==> config.mk <==
export PLATFORM = asap7
export DESIGN_NAME = pdm_router
export DESIGN_NICKNAME = d
export VERILOG_FILES = /design/src/rtl/pdm_pkg.sv /design/src/rtl/pdm_port_fifo.sv /design/src/rtl/pdm_router.sv
export SDC_FILE = /design/constraint.sdc
export NUM_CORES = 1
export LEC_CHECK = 0
export ABC_CLOCK_PERIOD_IN_PS = 580
export BUFFER_PORTS_ARGS = -buffer_cell BUFx2_ASAP7_75t_R
export CAP_MARGIN = 0
export CORE_ASPECT_RATIO = 0.9
export CORE_UTILIZATION = 40
export CORNER = BC
export CTS_CLUSTER_SIZE = 8
export DETAILED_ROUTE_END_ITERATION = 8
export GPL_TIMING_DRIVEN = 0
export HOLD_SLACK_MARGIN = 10.0
export PLACE_DENSITY = 0.63
export SETUP_SLACK_MARGIN = 5.0
export SLEW_MARGIN = 20
export SYNTH_ARGS = -nofsm -noshare
export SYNTH_HDL_FRONTEND = slang
export SYNTH_SLANG_ARGS = --single-unit
==> constraint.sdc <==
# times in ps, capacitances in fF
create_clock -name clk -period 580 [get_ports clk]
set_input_delay 174 -clock clk [delete_from_list [all_inputs] [get_ports clk]]
set_output_delay 174 -clock clk [all_outputs]
set_load 2 [all_outputs]
==> src/rtl/pdm_pkg.sv <==
// Shared types and helpers for the packet data mover: FSM state encodings,
// default FIFO sizing and the FIFO space test used by the ingress drop check.
package pdm_pkg;

  typedef enum logic [1:0] {
    I_IDLE = 2'd0,
    I_LEN  = 2'd1,
    I_PAY  = 2'd2
  } ingress_state_t;

  typedef enum logic [1:0] {
    E_IDLE  = 2'd0,
    E_OFFER = 2'd1,
    E_SEND  = 2'd2
  } egress_state_t;

  localparam int DEF_FIFO_DEPTH = 16;
  localparam int PTR_W          = $clog2(DEF_FIFO_DEPTH);
  localparam int CNT_W          = PTR_W + 1;

  // A packet needs its payload plus one length word of free space.
  function automatic logic fits(input logic [15:0] free, input logic [15:0] len);
    return (free > len);
  endfunction

endpackage

==> src/rtl/pdm_port_fifo.sv <==
// Per-port first-word-fall-through FIFO holding length words and payload.
// Simultaneous read and write are allowed; callers never overflow or underflow it.
module pdm_port_fifo #(
  parameter int DATA_W = 8,
  parameter int DEPTH  = 16,
  localparam int PW    = $clog2(DEPTH),
  localparam int CW    = PW + 1
) (
  input  logic              clk,
  input  logic              rst_b,
  input  logic              wr_en_i,
  input  logic [DATA_W-1:0] din_i,
  input  logic              rd_en_i,
  output logic [DATA_W-1:0] dout_o,
  output logic [CW-1:0]     count_o,
  output logic [CW-1:0]     free_o
);

  logic [DATA_W-1:0] mem_q [DEPTH];
  logic [PW-1:0]     wr_ptr_q;
  logic [PW-1:0]     rd_ptr_q;
  logic [CW-1:0]     count_q;

  always_ff @(posedge clk) begin
    if (!rst_b) begin
      wr_ptr_q <= {PW{1'b0}};
      rd_ptr_q <= {PW{1'b0}};
      count_q  <= {CW{1'b0}};
    end else begin
      if (wr_en_i) wr_ptr_q <= wr_ptr_q + PW'(1);
      if (rd_en_i) rd_ptr_q <= rd_ptr_q + PW'(1);
      count_q <= count_q + CW'(wr_en_i) - CW'(rd_en_i);
    end
  end

  always_ff @(posedge clk) begin
    if (wr_en_i) mem_q[wr_ptr_q] <= din_i;
  end

  assign dout_o  = mem_q[rd_ptr_q];
  assign count_o = count_q;
  assign free_o  = CW'(DEPTH) - count_q;

endmodule

==> src/rtl/pdm_router.sv <==
// Packet data mover: one framed ingress stream fanned out (with multicast) into
// per-port FIFOs, each drained by an independent offer/proceed/send egress FSM.
module pdm_router
  import pdm_pkg::*;
#(
  parameter int N_PORTS    = 4,
  parameter int DATA_W     = 8,
  parameter int FIFO_DEPTH = 16
) (
  input  logic                        clk,
  input  logic                        rst_b,
  input  logic                        bnd_plse,
  input  logic [DATA_W-1:0]           data_in,
  output logic                        ack,
  output logic                        drop,
  output logic [N_PORTS*DATA_W-1:0]   newdata_len,
  input  logic [N_PORTS-1:0]          proceed,
  output logic [N_PORTS*DATA_W-1:0]   data_out,
  output logic [N_PORTS-1:0]          data_vld
);

  localparam int FCW = $clog2(FIFO_DEPTH) + 1;
  localparam logic [DATA_W:0] MAX_LEN = (DATA_W+1)'(FIFO_DEPTH - 1);

  ingress_state_t     ist_q;
  logic [N_PORTS-1:0] mask_q;
  logic [DATA_W-1:0]  rem_q;
  logic               drop_flag_q;
  logic               ack_q;
  logic               drop_q;

  logic               space_ok_s;
  logic               drop_now_s;
  logic               last_pay_s;
  logic [N_PORTS-1:0] wr_en_s;
  logic [N_PORTS-1:0] rd_en_s;
  logic [N_PORTS-1:0] pkt_inc_s;
  logic [DATA_W-1:0]  fifo_dout_s [N_PORTS];
  logic [FCW-1:0]     fifo_cnt_s  [N_PORTS];
  logic [FCW-1:0]     fifo_free_s [N_PORTS];

  // The space check uses free space before any same-cycle egress pop, so it is conservative.
  always_comb begin
    space_ok_s = 1'b1;
    for (int p = 0; p < N_PORTS; p++) begin
      if (mask_q[p] && !fits(16'(fifo_free_s[p]), 16'(data_in))) space_ok_s = 1'b0;
      else space_ok_s = space_ok_s;
    end
  end

  assign drop_now_s = (mask_q == {N_PORTS{1'b0}}) || (data_in == {DATA_W{1'b0}}) ||
                      ({1'b0, data_in} > MAX_LEN) || !space_ok_s;
  assign last_pay_s = (ist_q == I_PAY) && (rem_q == DATA_W'(1));

  always_comb begin
    wr_en_s   = {N_PORTS{1'b0}};
    pkt_inc_s = {N_PORTS{1'b0}};
    for (int p = 0; p < N_PORTS; p++) begin
      wr_en_s[p]   = mask_q[p] && (((ist_q == I_LEN) && !drop_now_s) ||
                                   ((ist_q == I_PAY) && !drop_flag_q));
      pkt_inc_s[p] = mask_q[p] && last_pay_s && !drop_flag_q;
    end
  end

  always_ff @(posedge clk) begin
    if (!rst_b) begin
      ist_q       <= I_IDLE;
      mask_q      <= {N_PORTS{1'b0}};
      rem_q       <= {DATA_W{1'b0}};
      drop_flag_q <= 1'b0;
      ack_q       <= 1'b0;
      drop_q      <= 1'b0;
    end else begin
      ack_q  <= 1'b0;
      drop_q <= 1'b0;
      case (ist_q)
        I_IDLE: begin
          if (bnd_plse) begin
            mask_q <= data_in[N_PORTS-1:0];
            ist_q  <= I_LEN;
          end
        end
        I_LEN: begin
          drop_flag_q <= drop_now_s;
          rem_q       <= data_in;
          if (data_in == {DATA_W{1'b0}}) begin
            ack_q  <= 1'b1;
            drop_q <= 1'b1;
            ist_q  <= I_IDLE;
          end else begin
            ist_q <= I_PAY;
          end
        end
        I_PAY: begin
          rem_q <= rem_q - DATA_W'(1);
          if (last_pay_s) begin
            ack_q  <= 1'b1;
            drop_q <= drop_flag_q;
            ist_q  <= I_IDLE;
          end
        end
        default: ist_q <= I_IDLE;
      endcase
    end
  end

  assign ack  = ack_q;
  assign drop = drop_q;

  for (genvar p = 0; p < N_PORTS; p++) begin : g_port
    egress_state_t     est_q;
    logic [DATA_W-1:0] len_q;
    logic [DATA_W-1:0] cnt_q;
    logic [DATA_W-1:0] dout_q;
    logic              vld_q;
    logic [FCW-1:0]    pkt_cnt_q;
    logic              pop_len_s;

    pdm_port_fifo #(.DATA_W(DATA_W), .DEPTH(FIFO_DEPTH)) u_fifo (
      .clk     (clk),
      .rst_b   (rst_b),
      .wr_en_i (wr_en_s[p]),
      .din_i   (data_in),
      .rd_en_i (rd_en_s[p]),
      .dout_o  (fifo_dout_s[p]),
      .count_o (fifo_cnt_s[p]),
      .free_o  (fifo_free_s[p])
    );

    // pkt_cnt only counts fully written packets, so a popped length always has its payload behind it.
    assign pop_len_s  = (est_q == E_IDLE) && (pkt_cnt_q != {FCW{1'b0}}) &&
                        (fifo_cnt_s[p] != {FCW{1'b0}});
    assign rd_en_s[p] = pop_len_s || ((est_q == E_OFFER) && proceed[p]) ||
                        ((est_q == E_SEND) && (cnt_q != {DATA_W{1'b0}}));

    always_ff @(posedge clk) begin
      if (!rst_b) begin
        est_q     <= E_IDLE;
        len_q     <= {DATA_W{1'b0}};
        cnt_q     <= {DATA_W{1'b0}};
        dout_q    <= {DATA_W{1'b0}};
        vld_q     <= 1'b0;
        pkt_cnt_q <= {FCW{1'b0}};
      end else begin
        pkt_cnt_q <= pkt_cnt_q + FCW'(pkt_inc_s[p]) - FCW'(pop_len_s);
        case (est_q)
          E_IDLE: begin
            if (pop_len_s) begin
              len_q <= fifo_dout_s[p];
              est_q <= E_OFFER;
            end
          end
          E_OFFER: begin
            if (proceed[p]) begin
              len_q  <= {DATA_W{1'b0}};
              dout_q <= fifo_dout_s[p];
              vld_q  <= 1'b1;
              cnt_q  <= len_q - DATA_W'(1);
              est_q  <= E_SEND;
            end
          end
          E_SEND: begin
            if (cnt_q != {DATA_W{1'b0}}) begin
              dout_q <= fifo_dout_s[p];
              cnt_q  <= cnt_q - DATA_W'(1);
            end else begin
              vld_q <= 1'b0;
              est_q <= E_IDLE;
            end
          end
          default: begin
            vld_q <= 1'b0;
            est_q <= E_IDLE;
          end
        endcase
      end
    end

    assign newdata_len[p*DATA_W +: DATA_W] = len_q;
    assign data_out[p*DATA_W +: DATA_W]    = dout_q;
    assign data_vld[p]                     = vld_q;
  end

endmodule

==> asap7_excerpts/config.mk <==
# From asap7/config.mk (excerpt)
# A value set with ?= is a default, which the design's own settings replace.
export DONT_USE_CELLS          = *x1p*_ASAP7* *xp*_ASAP7*
export DONT_USE_CELLS          += SDF* ICG*
export MIN_ROUTING_LAYER       ?= M2
export MIN_CLK_ROUTING_LAYER   ?= M4
export MAX_ROUTING_LAYER       ?= M7
==> asap7_excerpts/tech.lef <==
# From asap7/lef/asap7_tech_1x_201209.lef (excerpt)
LAYER M1
  TYPE ROUTING ;
  DIRECTION VERTICAL ;
  PITCH 0.036 ;
  WIDTH 0.018 ;
END M1
LAYER M2
  TYPE ROUTING ;
  DIRECTION HORIZONTAL ;
  WIDTH 0.018 ;
  PITCH 0.045 0.036 ;
END M2
LAYER M3
  TYPE ROUTING ;
  DIRECTION VERTICAL ;
  PITCH 0.036 ;
  WIDTH 0.018 ;
END M3
LAYER M4
  TYPE ROUTING ;
  DIRECTION HORIZONTAL ;
  PITCH 0.048 ;
  WIDTH 0.024 ;
END M4
LAYER M5
  TYPE ROUTING ;
  DIRECTION VERTICAL ;
  PITCH 0.048 ;
  WIDTH 0.024 ;
END M5
LAYER M6
  TYPE ROUTING ;
  DIRECTION HORIZONTAL ;
  PITCH 0.064 ;
  WIDTH 0.032 ;
END M6
LAYER M7
  TYPE ROUTING ;
  DIRECTION VERTICAL ;
  PITCH 0.064 ;
  WIDTH 0.032 ;
  TYPE ROUTING ;
  DIRECTION VERTICAL ;
END M7
# From asap7/lef/asap7sc7p5t_28_R_1x_220121a.lef (excerpt)
SITE asap7sc7p5t
  CLASS CORE ;
  SIZE 0.054 BY 0.270 ;
END asap7sc7p5t
==> asap7_excerpts/setRC.tcl <==
# From asap7/setRC.tcl (excerpt)
# kohm/um and fF/um, for estimates until the routed wires are extracted.
set_layer_rc -layer M2 -resistance 4.62311E-02 -capacitance 1.84542E-01
set_layer_rc -layer M3 -resistance 3.63251E-02 -capacitance 1.53955E-01
set_layer_rc -layer M4 -resistance 2.03083E-02 -capacitance 1.89434E-01
set_layer_rc -layer M5 -resistance 1.93005E-02 -capacitance 1.71593E-01
set_layer_rc -layer M6 -resistance 1.18619E-02 -capacitance 1.76146E-01
set_layer_rc -layer M7 -resistance 1.25311E-02 -capacitance 1.47030E-01
set_wire_rc -signal -resistance 3.23151E-02 -capacitance 1.73323E-01
set_wire_rc -clock -resistance 5.13971E-02 -capacitance 1.44549E-01
==> asap7_excerpts/cells.lib <==
/* Excerpt of the cell library that the flow read, with its values unchanged. It holds, for a
   selection of cell families, the type with the most total area after synthesis of run 1. Some
   cells of the worst setup path after layout of run 1 are included. Delay tables are given for some
   arcs of that path, cut to the rows and columns near its slews and loads. Where several tables fit
   an arc's edges, the slowest sets its delay; tables that set no delay on this path are left out.
   Further tables are examples, with their first few index points only. Units and nominal
   conditions, the same in each file, are given once. Other cells, attributes and tables are
   omitted. */
/* asap7/lib/NLDM/asap7sc7p5t_INVBUF_RVT_FF_nldm_220122.lib.gz */
library (asap7sc7p5t_INVBUF_RVT_FF_nldm_211120) {
  delay_model : table_lookup;
  capacitive_load_unit (1,ff);
  leakage_power_unit : "1pW";
  time_unit : "1ps";
  voltage_unit : "1V";
  nom_temperature : 0;
  nom_voltage : 0.77;
  operating_conditions (PVT_0P77V_0C) {
    process : 1;
    temperature : 0;
    voltage : 0.77;
  }
  lu_table_template (delay_template_7x7_x1) {
    variable_1 : input_net_transition;
    variable_2 : total_output_net_capacitance;
  }
  cell (BUFx4f_ASAP7_75t_R) {
    area : 0.11664;
    pin (Y) {
      direction : output;
      function : "A";
      timing () {
        related_pin : "A";
        timing_sense : positive_unate;
        timing_type : combinational;
        cell_fall (delay_template_7x7_x1) {
          index_1 ("5, 10, 20, 40");
          index_2 ("2.88, 5.76, 11.52");
          values ( \
            "12.8191, 15.0062, 18.7808", \
            "14.5053, 16.6978, 20.4654", \
            "17.5658, 19.7144, 23.497", \
            "22.1217, 24.4244, 28.3201" \
          );
        }
      }
    }
    pin (A) {
      direction : input;
      capacitance : 1.08995;
    }
  }
  cell (INVx1_ASAP7_75t_R) {
    area : 0.04374;
    leakage_power () {
      value : 32.6162;
    }
    pin (Y) {
      direction : output;
      function : "!A";
    }
    pin (A) {
      direction : input;
      capacitance : 0.683716;
    }
  }
}
/* asap7/lib/NLDM/asap7sc7p5t_OA_RVT_FF_nldm_211120.lib.gz */
library (asap7sc7p5t_OA_RVT_FF_nldm_211120) {
  cell (OA21x2_ASAP7_75t_R) {
    area : 0.10206;
    leakage_power () {
      value : 118.393;
    }
    pin (Y) {
      direction : output;
      function : "(A1 * B) + (A2 * B)";
    }
    pin (A1) {
      direction : input;
      capacitance : 0.618357;
    }
    pin (A2) {
      direction : input;
      capacitance : 0.64849;
    }
    pin (B) {
      direction : input;
      capacitance : 0.636321;
    }
  }
}
/* asap7/lib/NLDM/asap7sc7p5t_SIMPLE_RVT_FF_nldm_211120.lib.gz */
library (asap7sc7p5t_SIMPLE_RVT_FF_nldm_250407) {
  lu_table_template (delay_template_7x7) {
    variable_1 : input_net_transition;
    variable_2 : total_output_net_capacitance;
  }
  cell (AND3x1_ASAP7_75t_R) {
    area : 0.08748;
    pin (Y) {
      direction : output;
      function : "(A * B * C)";
      timing () {
        related_pin : "B";
        timing_sense : positive_unate;
        timing_type : combinational;
        cell_rise (delay_template_7x7) {
          index_1 ("5, 10");
          index_2 ("0.72, 1.44");
          values ( \
            "16.7725, 19.377", \
            "17.7186, 20.3156" \
          );
        }
      }
    }
    pin (A) {
      direction : input;
      capacitance : 0.653322;
    }
    pin (B) {
      direction : input;
      capacitance : 0.612447;
    }
    pin (C) {
      direction : input;
      capacitance : 0.645417;
    }
  }
  cell (FAx1_ASAP7_75t_R) {
    area : 0.20412;
    pin (CON) {
      direction : output;
      function : "(!A * !B) + (!A * !CI) + (!B * !CI)";
      timing () {
        related_pin : "CI";
        timing_sense : negative_unate;
        timing_type : combinational;
        when : "(A * !B)";
        cell_fall (delay_template_7x7) {
          index_1 ("10, 20, 40");
          index_2 ("0.72, 1.44, 2.88");
          values ( \
            "12.4386, 15.5025, 21.48", \
            "15.3452, 18.5059, 24.4997", \
            "19.2568, 23.4233, 30.4684" \
          );
        }
      }
    }
    pin (SN) {
      direction : output;
      function : "(A * B * !CI) + (A * !B * CI) + (!A * B * CI) + (!A * !B * !CI)";
    }
    pin (A) {
      direction : input;
      capacitance : 2.04328;
    }
    pin (B) {
      direction : input;
      capacitance : 2.24198;
    }
    pin (CI) {
      direction : input;
      capacitance : 1.65129;
    }
  }
  cell (NAND2x1_ASAP7_75t_R) {
    area : 0.08748;
    cell_leakage_power : 73.0228;
    leakage_power () {
      value : 73.0228;
    }
    pin (Y) {
      direction : output;
      function : "(!A) + (!B)";
      timing () {
        related_pin : "B";
        timing_sense : negative_unate;
        timing_type : combinational;
        cell_rise (delay_template_7x7) {
          index_1 ("10, 20");
          index_2 ("0.72, 1.44");
          values ( \
            "7.80387, 9.91639", \
            "10.0462, 12.84" \
          );
        }
      }
    }
    pin (A) {
      direction : input;
      capacitance : 1.07898;
    }
    pin (B) {
      direction : input;
      capacitance : 1.08055;
    }
  }
  cell (OR3x1_ASAP7_75t_R) {
    area : 0.08748;
    cell_leakage_power : 72.8067;
    leakage_power () {
      value : 72.8067;
    }
    pin (Y) {
      direction : output;
      function : "(A) + (B) + (C)";
    }
    pin (A) {
      direction : input;
      capacitance : 0.653695;
    }
    pin (B) {
      direction : input;
      capacitance : 0.613187;
    }
    pin (C) {
      direction : input;
      capacitance : 0.646268;
    }
  }
  cell (XNOR2x2_ASAP7_75t_R) {
    area : 0.16038;
    pin (Y) {
      direction : output;
      function : "(A * B) + (!A * !B)";
      timing () {
        related_pin : "B";
        timing_sense : non_unate;
        timing_type : combinational;
        cell_rise (delay_template_7x7) {
          index_1 ("10, 20");
          index_2 ("1.44, 2.88");
          values ( \
            "21.748, 24.0141", \
            "24.3823, 26.647" \
          );
        }
      }
    }
    pin (A) {
      direction : input;
      capacitance : 1.08224;
    }
    pin (B) {
      direction : input;
      capacitance : 1.01434;
    }
  }
}
/* asap7/lib/NLDM/asap7sc7p5t_SEQ_RVT_FF_nldm_220123.lib */
library (asap7sc7p5t_SEQ_RVT_FF_nldm_220123) {
  power_lut_template (passive_power_template_7x1) {
    variable_1 : input_transition_time;
  }
  cell (DFFHQNx1_ASAP7_75t_R) {
    area : 0.2916;
    leakage_power () {
      value : 150.698;
    }
    pin (QN) {
      direction : output;
      function : "IQN";
    }
    pin (CLK) {
      direction : input;
      capacitance : 0.52201;
      internal_power () {
        when : "(!D * !QN)";
        fall_power (passive_power_template_7x1) {
          index_1 ("5, 10, 20");
          values ( \
            "0.729938, 0.724046, 0.718802" \
          );
        }
      }
    }
    pin (D) {
      direction : input;
      capacitance : 0.62135;
    }
    ff (IQN,IQNN) {
      clocked_on : "CLK";
      next_state : "!D";
    }
  }
}
Yosys cells after proc, flatten, opt, wreduce, memory -nomap -nowiden

Memory sizes are Yosys's and may differ from the RTL's. A register that Yosys moved wholly into a read port is not among the register bits.
Cells that the tools add are included.
Widths: inputs -> output; s select.

Flip-flop bits (word level): 197
RAM bits: 512
Bits of input ports: 15
Logic and storage cells: 315
Memories kept: 4
Output and inout port bits: 70

Memory list:

| name                   | depth | width | read ports | clocked after memory_dff | write ports | line                | source |
|---|---|---|---|---|---|---|---|
| g_port[0].u_fifo.mem_q | 16    | 8     | 1          | 1                        | 1           | pdm_port_fifo.sv:19 | `logic [DATA_W-1:0] mem_q [DEPTH];` |
| g_port[1].u_fifo.mem_q | 16    | 8     | 1          | 1                        | 1           | pdm_port_fifo.sv:19 |  |
| g_port[2].u_fifo.mem_q | 16    | 8     | 1          | 1                        | 1           | pdm_port_fifo.sv:19 |  |
| g_port[3].u_fifo.mem_q | 16    | 8     | 1          | 1                        | 1           | pdm_port_fifo.sv:19 |  |

Reductions and logical operators: 100
$add $sub $neg: 37
$lt $le $gt $ge: 5
Bitwise gates (word level): 4
Eq/ne operators: 29
Mux-type cells: 94

Operator list:

| kind                | number |
|---|---|
| $pmux 8 s2          | 13 |
| $mux 8              | 24 |
| $sub 8x1->8 const B | 9 |
| $reduce_and 3->1    | 16 |
| $add 5x1->5         | 8 |
| $reduce_bool 5->1   | 8 |
| $sub 5x1->5         | 8 |
| $logic_and 1x1->1   | 35 |
| $add 4x1->4 const B | 8 |
| $gt 5x8->1          | 4 |
| $mux 4              | 8 |
| $reduce_bool 8->1   | 4 |
| $mux 2              | 15 |
| $pmux 2 s3          | 5 |
| $ne 2x2->1 const B  | 14 |
| $mux 1              | 23 |
| $sub 5x5->5 const A | 4 |
| $reduce_bool 2->1   | 9 |
| $logic_or 1x1->1    | 12 |
| $pmux 1 s3          | 4 |
| $eq 2x1->1 const B  | 5 |
| $eq 2x2->1 const B  | 5 |
| $logic_not 2->1     | 5 |
| $eq 8x1->1 const B  | 1 |
| 8 further kinds     | 22 |

Depth between registers and ports, before layout

Gate-level depths: netlist of run 1.

Depth in word-level cells: 16
Gate-level depth with buffers: 17
Mapped depth without buffers: 15

By module

A second synthesis of run 1 with hierarchy kept.

Cell total of the unflattened synthesis: 4109
Area, all modules: 531.004 um2

By module, submodules not included:

| module        | sequential area each (um2) | cells an instance | area each (um2) | times used |
|---|---|---|---|---|
| pdm_port_fifo | 42.282                     | 774               | 101.360         | 4 |
| pdm_router    | 42.282                     | 1013              | 125.563         | 1 |

Worst setup path after synthesis of run 1

No wires, ideal clock.

Path kind: input-to-reg
From: in data_in[0]
To: reg g_port[2].u_fifo.count_q[4]
Buffers on the path: 2
Library setup time: 15.0 ps
Arrival: 471.9 ps
Stages on the path: 16
Data required time: 565.0 ps
Path slack: 93.1 ps
Path through: BUFx4f -> OR4x1 -> INVx1 -> OR5x1 -> AO21x1 -> AOI21x1 -> AOI21x1 -> BUFx3 -> OA21x2 -> OR3x1 -> INVx1 -> FAx1 -> OR4x1 -> NAND2x1 -> XNOR2x2 -> AND2x2

Longest elaborated chain between the ends: 15
Elaborated cells on any way between the ends: 28
Classes of those cells: add/sub: 2; order compare: 5; mux: 4; reduce/logical: 17

Ends and longest elaborated chain:

| item                 | line                | source |
|---|---|---|
| start, declared      | pdm_router.sv:13    | `input logic [DATA_W-1:0] data_in,` |
| $gt 5x8->1           | pdm_pkg.sv:23       | `return (free > len);` |
| $logic_not 1->1      | pdm_router.sv:46    | `if (mask_q[p] && !fits(16'(fifo_free_s[p]), 16'(data_in))) space_ok_s = 1'b0;` |
| $logic_and 1x1->1    | pdm_router.sv:46    |  |
| $mux 1 (4 in a row)  | pdm_router.sv:46    |  |
| $logic_not 1->1      | pdm_router.sv:52    | `({1'b0, data_in} > MAX_LEN) \|\| !space_ok_s;` |
| $logic_or 1x1->1 *   | pdm_router.sv:52    |  |
| $logic_not 1->1 *    | pdm_router.sv:59    | `wr_en_s[p] = mask_q[p] && (((ist_q == I_LEN) && !drop_now_s) \|\|` |
| $logic_and 1x1->1 *  | pdm_router.sv:59    |  |
| $logic_or 1x1->1 *   | pdm_router.sv:59    |  |
| $logic_and 1x1->1 *  | pdm_router.sv:59    |  |
| $add 5x1->5 *        | pdm_port_fifo.sv:32 | `count_q <= count_q + CW'(wr_en_i) - CW'(rd_en_i);` |
| $sub 5x1->5 *        | pdm_port_fifo.sv:32 |  |
| end signal, assigned | pdm_port_fifo.sv:28 | `count_q <= {CW{1'b0}};` |
| end signal, assigned | pdm_port_fifo.sv:32 |  |
| end, declared        | pdm_port_fifo.sv:22 | `logic [CW-1:0] count_q;` |

Mark *: on every way between the ends. The rest lies on a longest branch, timed or not.
A chain may end at the register's enable or synchronous reset.

Worst setup path after layout of run 1

From: in data_in[2]
To: reg g_port[1].u_fifo.count_q[4]

Longest elaborated chain between the ends: 15
Elaborated cells on any way between the ends: 28
Classes of those cells: add/sub: 2; order compare: 5; mux: 4; reduce/logical: 17

Ends and longest elaborated chain:

| item                 | line |
|---|---|
| $gt 5x8->1           | pdm_pkg.sv:23 |
| $logic_not 1->1      | pdm_router.sv:46 |
| $logic_and 1x1->1    | pdm_router.sv:46 |
| $mux 1 (4 in a row)  | pdm_router.sv:46 |
| $logic_not 1->1      | pdm_router.sv:52 |
| $logic_or 1x1->1 *   | pdm_router.sv:52 |
| $logic_not 1->1 *    | pdm_router.sv:59 |
| $logic_and 1x1->1 *  | pdm_router.sv:59 |
| $logic_or 1x1->1 *   | pdm_router.sv:59 |
| $logic_and 1x1->1 *  | pdm_router.sv:59 |
| $add 5x1->5 *        | pdm_port_fifo.sv:32 |
| $sub 5x1->5 *        | pdm_port_fifo.sv:32 |
| end signal, assigned | pdm_port_fifo.sv:28 |
| end signal, assigned | pdm_port_fifo.sv:32 |
| end, declared        | pdm_port_fifo.sv:22 |

Marked as above.

Cells and area after synthesis of run 1, for the excerpt's cell types

Cells by type:

| cell type                     | number | total area (um2) |
|---|---|---|
| DFFHQNx1                      | 725    | 211.410 |
| NAND2x1                       | 778    | 68.059 |
| OA21x2                        | 575    | 58.684 |
| OR3x1                         | 243    | 21.258 |
| INVx1                         | 441    | 19.289 |
| AND3x1                        | 143    | 12.510 |
| XNOR2x2                       | 53     | 8.500 |
| FAx1                          | 8      | 1.633 |
| BUFx4f                        | 11     | 1.283 |
| types not in the excerpt (33) | 1330   | 132.518 |
| total                         | 4307   | 535.144 |

Cell delays on the worst setup path of the routed design of run 1

Extracted parasitics: loads include the wires, and delays are computed at the effective capacitance, not at the whole load.

Path kind: input-to-reg
Input arrival: 174.0 ps

Arcs:

| cell type | arc     | edges      | input wire delay (ps) | input transition (ps) | fanout | load (fF) | arc delay (ps) |
|---|---|---|---|---|---|---|---|
| BUFx2     | A->Y    | fall->fall | 0.3                   | 1.0                   | 6      | 6.18      | 18.1 |
| BUFx4f    | A->Y    | fall->fall | 1.2                   | 19.8                  | 10     | 8.88      | 21.1 |
| AO21x1    | B->Y    | fall->fall | 0.2                   | 15.8                  | 1      | 1.09      | 18.4 |
| NAND2x1   | A->Y    | fall->rise | 0.1                   | 9.7                   | 1      | 0.65      | 9.1 |
| AND3x1    | B->Y    | rise->rise | 0.0                   | 9.6                   | 1      | 1.10      | 19.0 |
| AOI211x1  | A2->Y   | rise->fall | 0.1                   | 11.2                  | 2      | 2.09      | 18.9 |
| AOI211x1  | B->Y    | fall->rise | 0.4                   | 28.3                  | 6      | 5.57      | 33.0 |
| AOI21x1   | A2->Y   | rise->fall | 0.9                   | 56.7                  | 8      | 7.58      | 28.4 |
| BUFx3     | A->Y    | fall->fall | 0.7                   | 45.2                  | 10     | 10.20     | 29.9 |
| OA21x2    | A2->Y   | fall->fall | 0.9                   | 22.8                  | 2      | 2.02      | 22.9 |
| OR3x1     | B->Y    | fall->fall | 0.1                   | 10.0                  | 2      | 1.41      | 22.7 |
| INVx1     | A->Y    | fall->rise | 0.0                   | 12.1                  | 1      | 1.76      | 10.1 |
| FAx1      | CI->CON | rise->fall | 0.2                   | 13.7                  | 3      | 2.59      | 21.3 |
| OR4x1     | D->Y    | fall->fall | 0.2                   | 35.8                  | 1      | 1.25      | 31.8 |
| NAND2x1   | B->Y    | fall->rise | 0.1                   | 13.2                  | 1      | 1.13      | 9.8 |
| XNOR2x2   | B->Y    | rise->rise | 0.1                   | 12.0                  | 1      | 0.62      | 21.0 |
| AND2x2    | B->Y    | rise->rise | 0.0                   | 6.7                   | 1      | 0.67      | 13.7 |

Arrival: 529.0 ps
Data required time: 647.0 ps
Path slack: 118.1 ps

==> flow_summary_export.csv, run 1 <==
group,metric,value,unit
final_layout,fin_area,583,µm²
worst_setup_path,critPathBufInv,4,
yosys,yosysTopAreaCell,"DFFHQNx1",
cts,cts_resized,0,
worst_setup_path,slowest_stage,"AOI211x1",
final_layout,layout_common_cells,"778 x NAND2x1, 725 x DFFHQNx1, 575 x OA21x2",
floorplanning,ioPinCount,85,
power,ir_worst_vdd,3870,µV
detailed_routing,route.detailed.drc,0,
sta,holdWs,45.1,ps
worst_setup_path,critPathRequiredTime,647,ps
detailed_routing,drtPass1Iterations,4,
power,netSwitchingFraction,0.283,
sta,period_share,0.796,
yosys,syn-num-nets,4330,
cts,clk_path_buf_depth,3,
worst_setup_path,rr_startpoint,"g_port[1].u_fifo.count_o[1]",
worst_setup_path,critPathMaxStageDelay,33,ps
yosys,syn_area_per_cell,0.124,µm²
cts,ctsHoldBuffers,0,
flow_run,drv_cap,0,
global_route,grt_usage,0.103,
worst_setup_path,rr_endpoint,"g_port[2].u_fifo.count_o[4]",
yosys,yosysWarnings,1,
yosys,synth-seq-cells,725,
sta,fmax,2160,MHz
min_path,hp-class,"register to register",
placement,dp_slack,37.9,ps
final_layout,final_common_cell,"NAND2x1",
worst_setup_path,r2r_cells,17,
worst_setup_path,path_cells,"BUFx2 > BUFx4f > AO21x1 > NAND2x1 > AND3x1 > AOI211x1 > AOI211x1 > AOI21x1 > BUFx3 > OA21x2 > OR3x1 > INVx1 > FAx1 > OR4x1 > NAND2x1 > XNOR2x2 > AND2x2",
cts,clk_latency,87,ps
outcome,status,"finished clean",
worst_setup_path,cp-end-kind,"register",
floorplanning,core-area,1330,µm²
floorplanning,num_rows,128,
sta,slew_viol_final,0,
final_layout,layout.nets,4514,
placement,dp_hpwl,9.31,mm
placement,gp_congestion,0.589,
yosys,ys_seq_area_frac,0.395,
floorplanning,start_util,0.402,
floorplanning,die_w,40.6,µm
power,power.internal,4620,µW
worst_setup_path,path_max_fanout,10,
power,power.density,11000,nW/µm²
power,power,6440,µW
global_route,grt_pass1_wl,19.2,mm
detailed_routing,routed_wl,13.1,mm
floorplanning,die_h,36.7,µm
yosys,synth_area,535,µm²
global_route,grt_max_degree,14,
global_route,grt_pass1_vias,32600,
final_layout,fillCellCount,6628,
yosys,synth_top_cell_area_share,0.395,
sta,setup_ws,118,ps
power,combPwrFrac,0.276,
final_layout,insertedDiodeCount,0,
detailed_routing,via_per_inst,7.91,
sta,tns,0,ps
yosys,async_reset_ff_frac,0,
min_path,whs_path_depth,2,
sta,rsz0062_at_grt,"false",
worst_setup_path,crit_path_start_kind,"input pin",
yosys,synthCells,4307,
placement,port_buffers,82,
final_layout,area_growth_syn_to_layout,8.94,%
sta,tightest_slew,87.0,ps
power,seq_power_share,0.353,
detailed_routing,wl_per_cell,2.73,µm
floorplanning,die_area,1490,µm²
cts,cts_tree,"built",
cts,path_clk_slew,8,ps
sta,finalHoldViolations,0,
cts,cts_buffers,100,
min_path,worstHoldStart,"g_port[2].u_fifo.mem_q[13][6]",
final_layout,drive_gt1_frac,0.375,
placement,place_area,550,µm²
power,net-switching-power,1820,µW
cts,clkSinkCount,725,
cts,root_buffer,"BUFx8",
yosys,synth_cell_types,42,
sta,max_slew_margin,0.728,
detailed_routing,ant_nets,0,
detailed_routing,drt_iter0_drc,870,
cts,cts_setup_buffers,0,
sta,finalClockSkew,10.4,ps
detailed_routing,vias,38100,
power,p_clk_frac,0.371,
cts,h-tree-depth,3,
worst_setup_path,cp_top_family,"compound AO/OA/AOI/OAI gates",
worst_setup_path,criticalPathCategory,"input pin to register",
sta,finalSetupViolCount,0,
power,power_leakage,0.425,µW
worst_setup_path,worstPathArrival,529,ps
yosys,netlist_top_cells_area,"DFFHQNx1 40%, NAND2x1 13%, OA21x2 11%",
sta,period_needed,462,ps
worst_setup_path,reg2reg_slack,160,ps
yosys,ys.flop_type,"DFFHQNx1",
min_path,hold_path_end,"g_port[2].u_fifo.mem_q[13][6]",
global_route,overflow,0,
power by group through the flow:
| stage | registers, µW | logic [µW] | clock network [µW] |
|---|---|---|---|
| after CTS | 2270 | 1770 | 2410 |
| final | 2270 | 1780 | 2390 |
| after floorplan | 2300 | 1530 | 0 |
| after detailed placement | 2310 | 1770 | 0 |
| after global routing | 2280 | 1840 | 2480 |
| after global placement | 2310 | 1760 | 0 |
layout make-up:
type	count	area, µm²	share of cell area
plain buffers	384	31.6	0.0542
clock buffers	102	31.3	0.0537
flip-flops and latches	725	211	0.363
inverters	445	19.5	0.0335
clock inverters	5	1.20	0.00205
multi-input cells	2753	273	0.468
repair buffers	82	5.98	0.0103
well taps	321	9.36	0.0161
per-stage QoR:
step                utilization  cells
detailed placement        0.414   4710
global route              0.438   4817
finish                    0.438   4817
global placement          0.414   4710
CTS                       0.438   4817
floorplan                     -   4307
cell usage after synthesis, types with 22 or more instances:
cell type,count
AND4x1,25
AND3x1,143
AOI21x1,25
OR3x1,243
NAND2x1,778
AND2x2,97
AO21x1,139
XNOR2x2,53
OR2x2,22
OAI21x1,44
OA211x2,336
OR4x1,52
OA21x2,575
INVx1,441
DFFHQNx1,725
BUFx3,95
BUFx6f,24
BUFx2,254
NOR2x1,118
cells by family (layout without fill, tap and decap cells):
logic type,Yosys count,after routing,synth area share
buffers and inverters,829,1018,0.0955
and+or+nand+nor,1508,1508,0.251
DFF,725,725,0.395
AOI/OAI and AO/OA,1163,1163,0.233
xor gates and xnor gates,74,74,0.0222
adders and majority gates,8,8,0.00305
metal layers:
metal | part of all wire | wire length, µm | global-route usage | vias to the layer above
M7 | 0 | 0 | 0 | -
M6 | 0 | 0 | 0 | 0
M5 | 0.020 | 260 | 0.0162 | 0
M4 | 0.081 | 1060 | 0.0201 | 220
M3 | 0.48 | 6260 | 0.204 | 1978
M2 | 0.42 | 5550 | 0.259 | 21300
M1 | - | - | - | 14600
worst max path at each step:
stage               startpoint                           to  slack [ps]  cells past startpoint
floorplan           data_in[0]  g_port[2].u_fifo.count_o[4]          93                     16
global placement    data_in[2]  g_port[2].u_fifo.count_o[4]          41                     17
detailed placement  data_in[2]  g_port[2].u_fifo.count_o[4]          38                     17
CTS                 data_in[2]  g_port[1].u_fifo.count_o[4]         129                     17
global route        data_in[2]  g_port[1].u_fifo.count_o[4]         115                     17
finish              data_in[2]  g_port[1].u_fifo.count_o[4]         118                     17
flip-flops by register name (all words and copies together) (netlist names), named ones only:
signal and flops:
g_port.u_fifo.count_o 20, g_port.vld_q 4, drop_flag_q 1, g_port.len_q 32, g_port.cnt_q 32, ack 1, rem_q 8, g_port.dout_q 32
g_port.u_fifo.rd_ptr_q 16, g_port.u_fifo.wr_ptr_q 16, g_port.est_q 8, g_port.pkt_cnt_q 20, ist_q 2, g_port.u_fifo.mem_q 512, drop 1, mask_q 4
worst register-to-register path: cells and delay by family (launching register included):
kind	cells	stage delay, ps
AO/OA/AOI/OAI	5	115
XOR/XNOR	2	53
adder cells (fa/ha/maj)	1	26
buffers and inverters	4	73
flip-flops	1	48
AND/OR/NAND/NOR	5	94
Note: power is estimated with default switching activity, not from simulation.
==> run 2, diff against run 1 <==
ABC_AREA = 1   (was not set)
ABC_CLOCK_PERIOD_IN_PS = 425   (was 580)
clock period = 425 ps   (was 580 ps; I/O delays follow)
==> run 2 against run 1 <==
Highest routed layer is now M6. Clock-buffer cell count is the same. Utilization grew 0.60 points. Critical path type is now register to register. Clock skew shrank 1.0 ps. Largest power group is now combinational logic. Via count shrank 7.6%.
==> flow_summary_export.csv, run 2 <==
group,metric,value,unit
outcome,status,"finished clean",
detailed_routing,wl_per_cell,2.78,µm
global_route,grt_max_degree,14,
detailed_routing,routed_wl,12.3,mm
yosys,syn_area_per_cell,0.127,µm²
cts,clk_latency,86,ps
worst_setup_path,criticalPathCategory,"register to register",
detailed_routing,ant_nets,0,
yosys,ys_top_cells_by_count,"753 x AO21x1, 725 x DFFHQNx1, 632 x NAND2x1, 602 x OA21x2, 235 x INVx1",
placement,port_buffers,80,
floorplanning,core-area,1240,µm²
detailed_routing,drtPass1Iterations,4,
yosys,synthCells,3928,
final_layout,fillCellCount,6089,
power,power_leakage,0.384,µW
sta,rsz0062_at_grt,"false",
yosys,ys.flop_type,"DFFHQNx1",
sta,max_slew_margin,0.774,
yosys,synth_area,500,µm²
min_path,hp-class,"register to register",
final_layout,regMostFlops,"g_port.u_fifo.mem_q",
sta,setup_ws,23.0,ps
yosys,synth_top_cell_area_share,0.422,
global_route,grt_pass1_wl,18.0,mm
global_route,overflow,0,
yosys,synth-seq-cells,725,
detailed_routing,via_per_inst,7.95,
placement,place_area,516,µm²
cts,h-tree-depth,3,
floorplanning,die_area,1400,µm²
cts,path_clk_slew,8,ps
yosys,async_reset_ff_frac,0,
sta,period_needed,402,ps
floorplanning,die_h,35.6,µm
floorplanning,num_rows,123,
worst_setup_path,path_max_fanout,8,
final_layout,layout.nets,4137,
placement,dp_hpwl,8.83,mm
worst_setup_path,worstPathArrival,473,ps
sta,finalHoldViolations,0,
final_layout,ff_latch_area,211,µm²
yosys,synth_cell_types,42,
final_layout,fin_area,549,µm²
placement,gp_congestion,0.595,
sta,fmax,2490,MHz
sta,tightest_slew,72.4,ps
power,power,11200,µW
detailed_routing,route.detailed.drc,0,
flow_run,drv_cap,0,
yosys,yosysWarnings,1,
sta,slew_viol_final,0,
yosys,synth.most_common_cell,"AO21x1",
detailed_routing,vias,35200,
power,ir_worst_vdd,8330,µV
final_layout,layout_common_cells,"753 x AO21x1, 724 x DFFHQNx1, 629 x NAND2x1",
sta,finalSetupViolCount,0,
yosys,netlist_top_cells_area,"DFFHQNx1 42%, AO21x1 13%, OA21x2 12%",
final_layout,fin_cells,4427,
final_layout,insertedDiodeCount,0,
worst_setup_path,cp-end-kind,"register",
cts,clk_path_buf_depth,3,
final_layout,drive_gt1_frac,0.311,
floorplanning,start_util,0.405,
yosys,ys_seq_area_frac,0.422,
placement,dp_slack,-65.7,ps
yosys,syn-num-nets,3951,
cts,clkSinkCount,725,
global_route,grt_pass1_vias,31000,
floorplanning,ioPinCount,85,
final_layout,multiInputGateArea,258,µm²
cts,root_buffer,"BUFx8",
cts,cts_tree,"built",
placement,numPlacedInstances,4316,
floorplanning,die_w,39.3,µm
final_layout,area_growth_syn_to_layout,9.67,%
detailed_routing,drt_iter0_drc,751,
sta,finalClockSkew,9.40,ps
sta,holdWs,43.2,ps
worst_setup_path,crit_path_start_kind,"register",
worst_setup_path,critPathRequiredTime,496,ps
global_route,grt_usage,0.104,
power,power.density,20300,nW/µm²
final_layout,largest_reg_flops,512,
sta,period_share,0.946,
yosys,yosysTopAreaCell,"DFFHQNx1",
final_layout,final_common_cell,"AO21x1",
cts,cts_buffers,100,
[run 2: cell count changes after synthesis, moves of 36 or more]
cell and delta:
AO21x1 +614, AOI21x1 +57, NOR2x1 +36, INVx1 -206, OA211x2 -326, BUFx3 -58, OR3x1 -228, NAND2x1 -146
XNOR2x2 -47, OR4x1 -50
[run 2: metal layers]
| metal | routed length (µm) | part of all wire | vias to the layer above | global-route usage |
|---|---|---|---|---|
| M1 | - | - | 13400 | - |
| M2 | 5350 | 0.44 | 19800 | 0.269 |
| M3 | 5600 | 0.46 | 1792 | 0.196 |
| M4 | 1090 | 0.089 | 215 | 0.0266 |
| M5 | 252 | 0.020 | 4 | 0.0164 |
| M6 | 2 | 0.00016 | 0 | 0 |
| M7 | 0 | 0 | - | 0 |
[run 2: critical path: stages, from the launching register on]
cell      delay [ps]
DFFHQNx1          40
BUFx6f            19
NAND2x2           19
NOR2x1            15
NAND2x1           17
AOI21x1           11
NOR2x1            14
OAI21x1           11
NAND2x1           12
AOI21x1           12
NAND3x2           21
NAND2x2           19
NAND2x2           22
NOR2x1            15
INVx1             10
NAND2x1           10
NAND2x1           12
INVx1             11
FAx1              25
NOR2x1            11
INVx1             15
AOI22x1           13
AOI21x1           11
OA21x2            17
[run 2: final timing paths]
kind	from	cells past startpoint	end	slack [ps]
worst min-delay path	g_port[1].vld_q	1	g_port[1].vld_q	43
worst min register to register	g_port[1].vld_q	1	g_port[1].vld_q	43
worst max-delay path	g_port[1].u_fifo.count_o[1]	23	g_port[1].u_fifo.count_o[4]	23
worst max register to register	g_port[1].u_fifo.count_o[1]	23	g_port[1].u_fifo.count_o[4]	23
[run 2: layout make-up]
| type | count | share of cell area |
|---|---|---|
| clock inverter | 5 | 0.00186 |
| tap | 308 | 0.0164 |
| multi-input combinational | 2687 | 0.469 |
| sequential | 725 | 0.385 |
| clock buffer | 102 | 0.0571 |
| inverter | 241 | 0.0198 |
| timing repair buffer | 84 | 0.0113 |
| buffer | 275 | 0.0391 |
[run 2: report_power, final]
| group | leakage [µW] | switching, µW | internal (µW) |
|---|---|---|---|
| Sequential | 0.0983 | 228 | 3130 |
| Clock | 0.0324 | 1160 | 2110 |
| Combinational | 0.253 | 2340 | 2210 |
| Total | 0.384 | 3730 | 7440 |
[run 2: metrics by stage]
stage	utilization	TNS [ps]
after CTS	0.444	0
after global routing	0.444	0
after detailed placement	0.418	-8107
final	0.444	0
after floorplan	-	-8.95
after global placement	0.418	-7395
[run 2: what timing repair did]
action,in CTS,in global routing
setup buffers,2,2
pin swaps,1,1
endpoints found under the setup margin,1,2
gates resized for setup,0,1
hold buffers,0,0
[run 2: logic make-up after synthesis]
logic type      after synthesis  synth area share
simple gates               1106             0.199
compound gates             1523             0.296
xor+xnor                     48            0.0154
fa+ha+maj                    10           0.00379
buf+inv                     516            0.0634
flops                       725             0.422
==> run 3, diff against run 2 <==
SYNTH_HIERARCHICAL = 1   (was not set)
SYNTH_MINIMUM_KEEP_SIZE = 0   (was not set)
==> run 3 against run 2 <==
Worst hold slack improved by 2.1 ps. Routed wire length is 3.4% higher. Synthesized area up 7.8%. Utilization decreased by 0.42 points. Largest cell class unchanged. Largest power group unchanged.
==> flow_summary_export.csv, run 3 <==
group,metric,value,unit
outcome,status,"finished clean",
floorplanning,die_area,1500,µm²
final_layout,insertedDiodeCount,0,
sta,slew_viol_final,0,
worst_setup_path,slowest_stage,"NAND2x1",
sta,rsz0062_at_grt,"true",
sta,finalSetupViolCount,0,
floorplanning,ioPinCount,85,
yosys,ys_seq_area_frac,0.392,
worst_setup_path,crit_path_start_kind,"input pin",
power,power.density,19400,nW/µm²
yosys,synth-seq-cells,725,
worst_setup_path,path_max_fanout,25,
final_layout,fillCellCount,6597,
final_layout,layout_common_cells,"797 x NAND2x1, 725 x DFFHQNx1, 607 x OA21x2",
worst_setup_path,worstPathArrival,487,ps
worst_setup_path,criticalPathCategory,"input pin to register",
floorplanning,start_util,0.404,
floorplanning,num_rows,128,
floorplanning,die_h,36.8,µm
yosys,yosysWarnings,36,
yosys,ys_top_cells_by_count,"797 x NAND2x1, 725 x DFFHQNx1, 607 x OA21x2, 388 x AOI21x1, 355 x INVx1",
final_layout,final_common_cell,"NAND2x1",
worst_setup_path,cp-end-kind,"register",
sta,finalClockSkew,10.1,ps
yosys,async_reset_ff_frac,0,
worst_setup_path,rr_startpoint,"g_port[2].u_fifo/count_o[2]",
floorplanning,die_w,40.7,µm
detailed_routing,wl_per_cell,2.70,µm
sta,period_share,0.980,
global_route,overflow,0,
placement,dp_hpwl,8.94,mm
sta,tightest_slew,161,ps
power,power_leakage,0.410,µW
global_route,grt_usage,0.100,
sta,fmax,2400,MHz
sta,tns,0,ps
detailed_routing,routed_wl,12.7,mm
floorplanning,core-area,1340,µm²
global_route,grt_max_degree,27,
detailed_routing,vias,36300,
worst_setup_path,cp_common_cell,"NAND2x1",
worst_setup_path,cp-startpoint,"data_in[2]",
cts,root_buffer,"BUFx8",
yosys,syn-num-nets,4221,
yosys,synth_top_cell_area_share,0.392,
min_path,hp-class,"register to register",
worst_setup_path,critPathRequiredTime,495,ps
placement,gp_congestion,0.596,
yosys,syn_area_per_cell,0.128,µm²
yosys,synth_cell_types,46,
detailed_routing,drt_iter0_drc,525,
worst_setup_path,critPathMaxStageDelay,43,ps
cts,cts_tree,"built",
final_layout,multiInputGateArea,288,µm²
yosys,yosysTopAreaCell,"DFFHQNx1",
yosys,ys.flop_type,"DFFHQNx1",
power,ir_worst_vdd,6880,µV
global_route,grt_pass1_vias,32200,
yosys,netlist_top_cells_area,"DFFHQNx1 39%, NAND2x1 13%, OA21x2 11%",
yosys,synth.most_common_cell,"NAND2x1",
cts,path_clk_slew,8,ps
yosys,synthCells,4198,
cts,h-tree-depth,3,
sta,max_slew_margin,0.498,
detailed_routing,via_per_inst,7.71,
final_layout,area_growth_syn_to_layout,9.02,%
detailed_routing,drtPass1Iterations,4,
final_layout,drive_gt1_frac,0.299,
placement,port_buffers,83,
cts,clk_latency,85,ps
cts,clkSinkCount,725,
yosys,synth_area,539,µm²
final_layout,regMostFlops,"g_port.u_fifo/mem_q",
power,power,11400,µW
cts,clk_path_buf_depth,3,
sta,finalHoldViolations,0,
detailed_routing,route.detailed.drc,0,
final_layout,layout.nets,4406,
sta,period_needed,416,ps
final_layout,largest_reg_flops,512,
min_path,worstHoldStart,"g_port[2].u_fifo/mem_q[3][2]",
global_route,grt_pass1_wl,18.8,mm
flow_run,drv_cap,0,
detailed_routing,ant_nets,0,
final_layout,ff_latch_area,211,µm²
worst_setup_path,path_cells,"BUFx2 > INVx2 > AO22x1 > OAI21x1 > NAND2x1 > NAND2x1 > NOR2x1 > NAND3x1 > AOI21x1 > AND3x1 > NAND2x1 > BUFx3 > NOR2x1 > AO21x1",
cts,cts_buffers,100,
==> run 3: path summary, 6_finish.rpt <==
check / to / cells past startpoint / slack (ps)
hold reg to reg: g_port[2].u_fifo/mem_q[3][2] / 2 / 45
setup / recovery: g_port[3].u_fifo/mem_q[0][6] / 14 / 9
hold / removal: g_port[2].u_fifo/mem_q[3][2] / 2 / 45
setup reg to reg: g_port[3].u_fifo/mem_q[0][6] / 16 / 25
==> run 3: what timing repair did <==
item,CTS,global route
hold buffers,0,0
resized for setup,2,3
setup endpoints to repair,21,362
setup buffers,0,0
gates cloned,0,0
==> run 3: per-stage QoR <==
stage | hold slack, ps | instances | utilization | area [µm²] | setup WS [ps]
global placement | 44.2 | 4602 | 0.415 | 555 | -93.6
global route | 46.0 | 4709 | 0.440 | 588 | 3.59
finish | 45.3 | 4709 | 0.440 | 588 | 8.66
CTS | 44.8 | 4709 | 0.440 | 588 | 9.91
detailed placement | 44.2 | 4602 | 0.415 | 555 | -92.0
floorplan | 43.2 | 4198 | - | 539 | 41.0
==> run 3: per-layer routing <==
layer | track usage | wire (µm) | vias up
M1 | - | - | 14000
M2 | 0.256 | 5470 | 20400
M3 | 0.197 | 5980 | 1632
M4 | 0.0190 | 996 | 238
M5 | 0.0162 | 276 | 0
M6 | 0 | 0 | 0
M7 | 0 | 0 | -
==> run 3: cell families after synthesis <==
kind of cell / synth area share
adders and majority gates: 0.00327
and+or+nand+nor: 0.227
buffers and inverters: 0.0740
AOI/OAI and AO/OA: 0.287
DFF: 0.392
xor gates and xnor gates: 0.0164
==> run 3: critical path, delay by kind of cell <==
family	cells	cell delay (ps)
and+or+nand+nor	7	141
AOI/OAI and AO/OA	4	81
buffers and inverters	3	101
==> run 3: layout make-up <==
| class | instances | area share |
|---|---|---|
| multi-input cells | 2834 | 0.490 |
| flip-flops and latches | 725 | 0.360 |
| clock buffers | 104 | 0.0544 |
| plain buffers | 259 | 0.0386 |
| inverters | 380 | 0.0294 |
| well taps | 321 | 0.0159 |
| repair buffers | 83 | 0.0103 |
| clock inverters | 3 | 0.00203 |
==> run 3: power by group <==
group	total (µW)	internal (µW)	switching, µW	leakage, µW
clock network	3310	2150	1160	0.0329
registers	3300	3120	180	0.102
logic	4780	1960	2820	0.275
